==> src/rtl/rbcp_responder.sv <==
// SiTCP RBCP slave: 16-byte register window (ID, ctrl, scratch, pulse, status).
// Define RBCP_RESPONDER_SNAPSHOT_EN to add a free-running cycle counter readable via a snapshot at 0x8-0xB.
module rbcp_responder #(
  parameter logic [31:0] BASE_ADDR = 32'h0000_0000,
  parameter logic [31:0] ID_WORD   = 32'h5154_0001
) (
  input  logic        sys_clk,
  input  logic        sys_rst_n,
  input  logic        rbcp_act,
  input  logic [31:0] rbcp_addr,
  input  logic [7:0]  rbcp_wd,
  input  logic        rbcp_we,
  input  logic        rbcp_re,
  output logic        rbcp_ack,
  output logic [7:0]  rbcp_rd,
  input  logic [31:0] status_in,
  output logic [7:0]  ctrl_reg,
  output logic [7:0]  scratch_reg,
  output logic [7:0]  pulse_out
);

  typedef enum logic [1:0] {IDLE, DECODE, RESP} state_t;
  typedef struct packed {
    logic        we;
    logic [31:0] addr;
    logic [7:0]  wd;
  } req_t;

  state_t      state_q, state_d;
  req_t        req_q, req_d;
  logic        ack_q, ack_d;
  logic [7:0]  rd_q, rd_d, ctrl_q, ctrl_d, scr_q, scr_d, pls_q, pls_d;
  logic [7:0]  rd_sel;
  logic        hit;
  logic [3:0]  off;

`ifdef RBCP_RESPONDER_SNAPSHOT_EN
  logic [31:0] cnt_q, snap_q, snap_d;
`endif

  assign off = req_q.addr[3:0];

  // Address decode and read mux on the captured request.
  always_comb begin
    hit    = 1'b0;
    rd_sel = 8'h00;
    if (req_q.addr[31:4] == BASE_ADDR[31:4]) begin
      case (off)
        4'h0: begin hit = 1'b1; rd_sel = ID_WORD[31:24]; end
        4'h1: begin hit = 1'b1; rd_sel = ID_WORD[23:16]; end
        4'h2: begin hit = 1'b1; rd_sel = ID_WORD[15:8];  end
        4'h3: begin hit = 1'b1; rd_sel = ID_WORD[7:0];   end
        4'h4: begin hit = 1'b1; rd_sel = ctrl_q;         end
        4'h5: begin hit = 1'b1; rd_sel = scr_q;          end
        4'h6: begin hit = 1'b1; rd_sel = 8'h00;          end
`ifdef RBCP_RESPONDER_SNAPSHOT_EN
        4'h8: begin hit = 1'b1; rd_sel = cnt_q[31:24];   end
        4'h9: begin hit = 1'b1; rd_sel = snap_q[23:16];  end
        4'hA: begin hit = 1'b1; rd_sel = snap_q[15:8];   end
        4'hB: begin hit = 1'b1; rd_sel = snap_q[7:0];    end
`endif
        4'hC: begin hit = 1'b1; rd_sel = status_in[31:24]; end
        4'hD: begin hit = 1'b1; rd_sel = status_in[23:16]; end
        4'hE: begin hit = 1'b1; rd_sel = status_in[15:8];  end
        4'hF: begin hit = 1'b1; rd_sel = status_in[7:0];   end
        default: ;
      endcase
    end
  end

  always_comb begin
    state_d = state_q;
    req_d   = req_q;
    ack_d   = 1'b0;
    rd_d    = 8'h00;
    ctrl_d  = ctrl_q;
    scr_d   = scr_q;
    pls_d   = 8'h00;
`ifdef RBCP_RESPONDER_SNAPSHOT_EN
    snap_d  = snap_q;
`endif
    case (state_q)
      IDLE: if (rbcp_act && (rbcp_we || rbcp_re)) begin
        req_d   = '{we: rbcp_we, addr: rbcp_addr, wd: rbcp_wd};
        state_d = DECODE;
      end
      DECODE: begin
        // Misses and aborted transactions return silently; SiTCP times out.
        if (!rbcp_act || !hit) state_d = IDLE;
        else begin
          state_d = RESP;
          ack_d   = 1'b1;
          if (req_q.we) begin
            case (off)
              4'h4:    ctrl_d = req_q.wd;
              4'h5:    scr_d  = req_q.wd;
              4'h6:    pls_d  = req_q.wd;
              default: ;
            endcase
          end else begin
            rd_d = rd_sel;
`ifdef RBCP_RESPONDER_SNAPSHOT_EN
            if (off == 4'h8) snap_d = cnt_q;
`endif
          end
        end
      end
      RESP:    state_d = IDLE;
      default: state_d = IDLE;
    endcase
  end

  always_ff @(posedge sys_clk or negedge sys_rst_n) begin
    if (!sys_rst_n) begin
      state_q <= IDLE;
      req_q   <= '0;
      ack_q   <= 1'b0;
      rd_q    <= 8'h00;
      ctrl_q  <= 8'h00;
      scr_q   <= 8'h00;
      pls_q   <= 8'h00;
    end else begin
      state_q <= state_d;
      req_q   <= req_d;
      ack_q   <= ack_d;
      rd_q    <= rd_d;
      ctrl_q  <= ctrl_d;
      scr_q   <= scr_d;
      pls_q   <= pls_d;
    end
  end

`ifdef RBCP_RESPONDER_SNAPSHOT_EN
  always_ff @(posedge sys_clk or negedge sys_rst_n) begin
    if (!sys_rst_n) begin
      cnt_q  <= '0;
      snap_q <= '0;
    end else begin
      cnt_q  <= cnt_q + 32'd1;
      snap_q <= snap_d;
    end
  end
`endif

  assign rbcp_ack    = ack_q;
  assign rbcp_rd     = rd_q;
  assign ctrl_reg    = ctrl_q;
  assign scratch_reg = scr_q;
  assign pulse_out   = pls_q;

endmodule

==> config.mk <==
export PLATFORM = asap7
export DESIGN_NAME = rbcp_responder
export DESIGN_NICKNAME = d
export VERILOG_FILES = /design/src/rtl/rbcp_responder.sv
export SDC_FILE = /design/constraint.sdc
export NUM_CORES = 1
export LEC_CHECK = 0
export ABC_CLOCK_PERIOD_IN_PS = 310
export BUFFER_PORTS_ARGS = -buffer_cell BUFx2_ASAP7_75t_R
export CORE_MARGIN = 1
export CORE_UTILIZATION = 45
export CORNER = BC
export CTS_BUF_LIST = BUFx2_ASAP7_75t_R BUFx4_ASAP7_75t_R BUFx8_ASAP7_75t_R
export DETAILED_ROUTE_END_ITERATION = 7
export PLACE_DENSITY_LB_ADDON = 0.25
export SYNTH_ARGS = -nofsm -noshare
export SYNTH_HDL_FRONTEND = slang
export SYNTH_SLANG_ARGS = --single-unit
==> constraint.sdc <==
# times in ps, capacitances in fF
create_clock -name sys_clk -period 310 [get_ports sys_clk]
set_input_delay 46.5 -clock sys_clk [delete_from_list [all_inputs] [get_ports sys_clk]]
set_output_delay 46.5 -clock sys_clk [all_outputs]
set_load 10 [all_outputs]
==> reports/results.txt, run 1 <==
ys async rst share -> 1.00
# IOs -> 110
sequential element share of the synthesized area -> 0.546
cts repair resizes -> 0
Yosys reg bits -> 76
worst-margin pin slew -> 121 ps
Worst Path Arrival -> 276 ps
Routed Antenna Nets -> 0
power per cell area -> 11400 mW/mm2
Final min period -> 242 ps
Worst setup EP type -> flip-flop
Setup crit start -> req_q[15]
maximum VDD drop -> 0.00334 V
yosys warns -> 1
number of global-route vias before repair -> 3600
max FFs per register -> 37
CP Launch Type -> flip-flop
Final setup viols -> 0
RR Startpoint -> req_q[15]
vias -> 3774
setup ws final -> 67.6 ps
largest net degree at the start of global routing -> 57
Post-Syn Area -> 52.7 um2
total gr overflow -> 0
htree depth -> 3
WL M3 -> 496 um
pre-CTS setup slack -> 71.0 ps
clk sinks -> 76
worst-path fanout max -> 17
Total GRT Usage -> 0.0796
fin area -> 66.6 um2
PortBufs -> 109
Fmax achieved -> 4.12 GHz
Setup TNS -> 0 ps
post-synth top area share -> 0.546
Die X -> 12.8 um
CP max stage delay -> 74 ps
Largest Register -> req_q
Max-Slew Margin vs Limit -> 0.622
DRC -> 0
Final period util -> 0.782
ys flop type -> DFFASRHQNx1
Synth cell types -> 28
clock buffer depth -> 2
Post-CTS Hold Buffers -> 0
fraction of layout cells with a size suffix above 1 -> 0.368
most common cell in the netlist -> DFFASRHQNx1
cells after synthesis -> 329
dpl cells -> 576
Hold Path Class -> input pin to flip-flop
Pre-Repair DR Iteration Count -> 4
site row count -> 39
DR vias/cell -> 6.38
final WL -> 1040 um
Buf/Inv on CP -> 0
root buf cell -> BUFx4
area post-placement -> 65.0 um2
DR iter-0 viols -> 94
status -> complete, no violations
wire length per cell -> 1.76 um
RSZ-0062 raised after global routing -> false
Final Non-Filler Cells -> 592
top post-synthesis cells by count -> 76 x DFFASRHQNx1, 46 x AO21x1, 43 x NOR2x1
Final GP Congestion -> 0.546
Initial Utilization -> 0.466
postcts setup bufs -> 0
Post-layout nets -> 586
ant diodes -> 0
leakage -> 31.5 nW
WL M4 -> 121 um
worst skew pair latency -> 49 ps
cell family contributing the most delay on the critical path -> simple AND/OR/NAND/NOR gates
top cells by area, synth -> DFFASRHQNx1 55%, AO21x1 7.6%, NOR2x1 7.1%, OA21x2 4.8%, AO222x2 4.0%
die area -> 164 um2
Final Max Slew Viols -> 0
DP Wirelength -> 804 um
Crit Path Category -> flip-flop to flip-flop
CTS Buf Count -> 9
CP cell instances -> AND4x1 > AND5x2 > NAND3x1 > OR3x1 > NOR2x2
Die H -> 12.8 um
Avg Cell Area, Syn -> 0.160 um2
final clock skew -> 3.92 ps
Critical Path RT -> 344 ps
Reg clk slew, reported paths -> 21 ps
Final Hold Fails -> 0
Reg2Reg Setup Slack -> 68 ps
cell taking the most area after synthesis -> DFFASRHQNx1
Worst Hold Launch -> rbcp_addr[20]
first-pass GRT wire length -> 1670 um
CTS tree -> done
M2 wire length -> 376 um
core area -> 113 um2
layout overhead on the synthesized area -> 26.2%
Slowest cell on crit path -> OR3x1
max cap viols -> 0
per-stage QoR:
step / hold slack [ps] / power (mW) / utilization
after floorplan: 29.6 / 0.496 / -
after global placement: 48.3 / 0.531 / 0.575
after detailed placement: 48.7 / 0.533 / 0.575
after CTS: 7.72 / 0.757 / 0.588
after global routing: 6.10 / 0.780 / 0.588
final: 7.65 / 0.756 / 0.588
where the power goes:
group	leakage (nW)	total, mW	switching (mW)	internal, mW
registers	8.71	0.368	0.0461	0.322
logic	21.7	0.157	0.0731	0.0839
clock network	1.14	0.230	0.146	0.0841
cells by family (layout without fill, tap and decap cells):
kind of cell,after synthesis,after routing,share of synthesized area
other,1,76,0.000830
AO/OA/AOI/OAI,108,108,0.221
AND/OR/NAND/NOR,85,85,0.168
buffers and inverters,59,169,0.0642
flip-flops,76,76,0.546
worst reg2reg max path, delay by kind of cell (launching register included):
| family | cells | stage delay [ps] |
|---|---|---|
| and+or+nand+nor | 5 | 182 |
| DFF | 1 | 47 |
per-layer routing:
metal	vias to the layer above	GRT usage	part of all wire
M6	0	0	0
M7	-	0	0
M2	2052	0.182	0.36
M4	58	0.0272	0.12
M1	1411	-	-
M3	253	0.150	0.48
M5	0	0.0351	0.046
final timing paths:
check | to | cells after the start
min in group asynchronous | pulse_out[7] | 1
worst min-delay path | req_q[28] | 2
worst max-delay path | pulse_out[7] | 5
worst min register to register | ctrl_reg[0] | 2
worst max register to register | pulse_out[7] | 5
max in group asynchronous | off[3] | 2
final cells by class:
type / instances / area (um2)
Clock buffer: 9 / 0.919
Clock inverter: 7 / 0.612
Fill cell: 623 / 46.6
Inverter: 41 / 1.81
Multi-Input combinational cell: 193 / 20.5
Sequential cell: 76 / 28.8
Tap cell: 78 / 2.27
Tie cell: 76 / 3.32
Timing Repair Buffer: 112 / 8.33
cell usage in the layout, fill, tap and decap left out:
cell	Yosys	routed
BUFx2	12	109
DFFASRHQNx1	76	76
TIEHIx1	1	76
AO21x1	46	46
NOR2x1	43	43
INVx1	40	40
OA21x2	25	25
AOI21x1	16	16
AO222x2	12	12
AND4x1	9	9
BUFx4	0	9
NOR2x2	8	8
AND2x2	7	7
AND3x1	6	6
OA211x2	4	4
NAND3x1	3	3
INVx5	0	3
AND5x2	2	2
INVx2	1	2
AO32x1	2	2
AO22x1	2	2
NAND2x1	2	2
INVx4	0	2
BUFx6f	3	2
AND3x4	1	1
OR4x1	1	1
AO221x1	1	1
AND3x2	1	1
OR5x1	1	1
OR3x1	1	1
INVx3	0	1
BUFx3	3	1
(Power assumes the default switching activity.)
==> run 2: changes to the inputs <==
--- a/config.mk
+++ b/config.mk
@@ -5,7 +5,7 @@
 export SDC_FILE = /design/constraint.sdc
 export NUM_CORES = 1
 export LEC_CHECK = 0
-export ABC_CLOCK_PERIOD_IN_PS = 310
+export ABC_CLOCK_PERIOD_IN_PS = 240
 export BUFFER_PORTS_ARGS = -buffer_cell BUFx2_ASAP7_75t_R
 export CORE_MARGIN = 1
 export CORE_UTILIZATION = 45
==> constraint.sdc (replaced) <==
# times in ps, capacitances in fF
create_clock -name sys_clk -period 240 [get_ports sys_clk]
set_input_delay 36 -clock sys_clk [delete_from_list [all_inputs] [get_ports sys_clk]]
set_output_delay 36 -clock sys_clk [all_outputs]
set_load 10 [all_outputs]
==> run 2 against run 1 <==
  * Sequential power grew 29%
  * Critical path depth stayed put
  * Global-route usage rose by 0.24 points
  * Sequential share of layout area is 2.1 points lower
  * Total power rose by 34%
  * Maximum frequency grew 17%
  * Routed wire length grew 2.5%
  * Non-clock buffer count increased by 42
  * Hold slack worse by 6.3 ps
  * Clock skew is 0.76 ps lower
  * Critical endpoint is now ctrl_reg[7]
  * Largest cell class unchanged
==> reports/results.txt, run 2 (synthesis gave the netlist of run 1 again) <==
status -> complete, no violations
clock buffer depth -> 2
root buf cell -> BUFx4
Final Hold Fails -> 0
die area -> 164 um2
Post-layout nets -> 628
DR vias/cell -> 6.07
htree depth -> 3
Crit Path Category -> flip-flop to flip-flop
WL M3 -> 510 um
wire length per cell -> 1.69 um
layout overhead on the synthesized area -> 32.7%
max FFs per register -> 37
M2 wire length -> 400 um
fraction of layout cells with a size suffix above 1 -> 0.415
cts repair resizes -> 0
Final Max Slew Viols -> 0
DR iter-0 viols -> 87
final WL -> 1070 um
number of global-route vias before repair -> 3728
dpl cells -> 580
Critical Path RT -> 281 ps
commonest non-fill, non-tap cell in the layout -> BUFx2
end-of-flow core utilization -> 0.618
max cap viols -> 0
ant diodes -> 0
Fmax achieved -> 4.82 GHz
Pre-Repair DR Iteration Count -> 3
Total GRT Usage -> 0.0819
setup ws final -> 32.5 ps
PortBufs -> 109
Reg clk slew, reported paths -> 19 ps
leakage -> 33.9 nW
Die H -> 12.8 um
pre-CTS setup slack -> 36.5 ps
vias -> 3846
WL M4 -> 106 um
Hold Path Class -> input pin to async pin
# IOs -> 110
first-pass GRT wire length -> 1730 um
RSZ-0062 raised after global routing -> false
Routed Antenna Nets -> 0
Final setup viols -> 0
core area -> 113 um2
Final Non-Filler Cells -> 634
Final GP Congestion -> 0.550
Largest Register -> req_q
final clock skew -> 3.16 ps
worst-margin pin slew -> 152 ps
site row count -> 39
DRC -> 0
clk sinks -> 76
DP Wirelength -> 803 um
Initial Utilization -> 0.466
total gr overflow -> 0
Max-Slew Margin vs Limit -> 0.524
Die X -> 12.8 um
Final min period -> 207 ps
most frequent cells in the layout -> 147 x BUFx2, 76 x DFFASRHQNx1, 76 x TIEHIx1
clock group share of total power -> 0.312
Worst setup EP type -> flip-flop
Worst Path Arrival -> 249 ps
power per cell area -> 14500 mW/mm2
Net Sw Frac -> 0.318
worst-path fanout max -> 10
maximum VDD drop -> 0.00469 V
Psw -> 0.323 mW
Seq pwr share -> 0.469
Gate power share -> 0.219
CP Launch Type -> flip-flop
CTS tree -> done
Setup TNS -> 0 ps
CTS Buf Count -> 9
largest net degree at the start of global routing -> 77
Final period util -> 0.864
worst skew pair latency -> 47 ps
internal cell power -> 0.690 mW
## run 2: final timing paths
path,startpoint,endpoint,slack (ps),cells past startpoint
min reg2reg,ctrl_reg[6],ctrl_reg[6],49,2
max reg2reg,off[2],ctrl_reg[7],33,5
min in group sys_clk,rbcp_addr[19],req_q[27],3,2
max,off[2],ctrl_reg[7],33,5
min,sys_rst_n,req_q[5],1,2
max in group asynchronous,sys_rst_n,req_q[0],189,2
## run 2: worst max-delay path, cell delays in order (launching register included)
cell and delay [ps]:
DFFASRHQNx1 67, INVx2 19, OA211x2 30, AND2x2 22, AND4x1 50, AOI21x1 12
## run 2: per-layer routing
layer | part of all wire | global-route usage
M7 | 0 | 0
M6 | 0 | 0
M5 | 0.047 | 0.0354
M4 | 0.099 | 0.0304
M3 | 0.48 | 0.158
M2 | 0.37 | 0.182
## run 2: timing repair
action | in CTS | in global routing
setup endpoints to repair | 0 | 0
setup buffers | 0 | 0
hold buffers | 22 | 16
endpoints found under the hold margin | 22 | 16
## run 2: power groups by stage
stage	combinational (mW)	sequential (mW)	clock (mW)
2_1_floorplan	0.170	0.470	0
3_3_place_gp	0.206	0.484	0
3_5_place_dp	0.208	0.485	0
5_1_grt	0.233	0.478	0.334
6_report	0.222	0.475	0.316
4_1_cts	0.216	0.475	0.318
## run 2: stage by stage
stage	hold slack, ps	area, um2	total power [mW]
floorplan	19.1	56.0	0.640
global placement	48.7	65.5	0.690
detailed placement	48.8	65.5	0.692
CTS	0.0636	68.8	1.01
global route	0.108	70.0	1.05
finish	1.35	70.0	1.01
## run 2: cell type report
type,count,area (um2)
Clock buffer,12,1.44
Tap cell,78,2.27
Multi-Input combinational cell,193,20.5
Sequential cell,76,28.8
Fill cell,588,43.2
Inverter,41,1.81
Tie cell,76,3.32
Clock inverter,4,0.262
Timing Repair Buffer,154,11.6
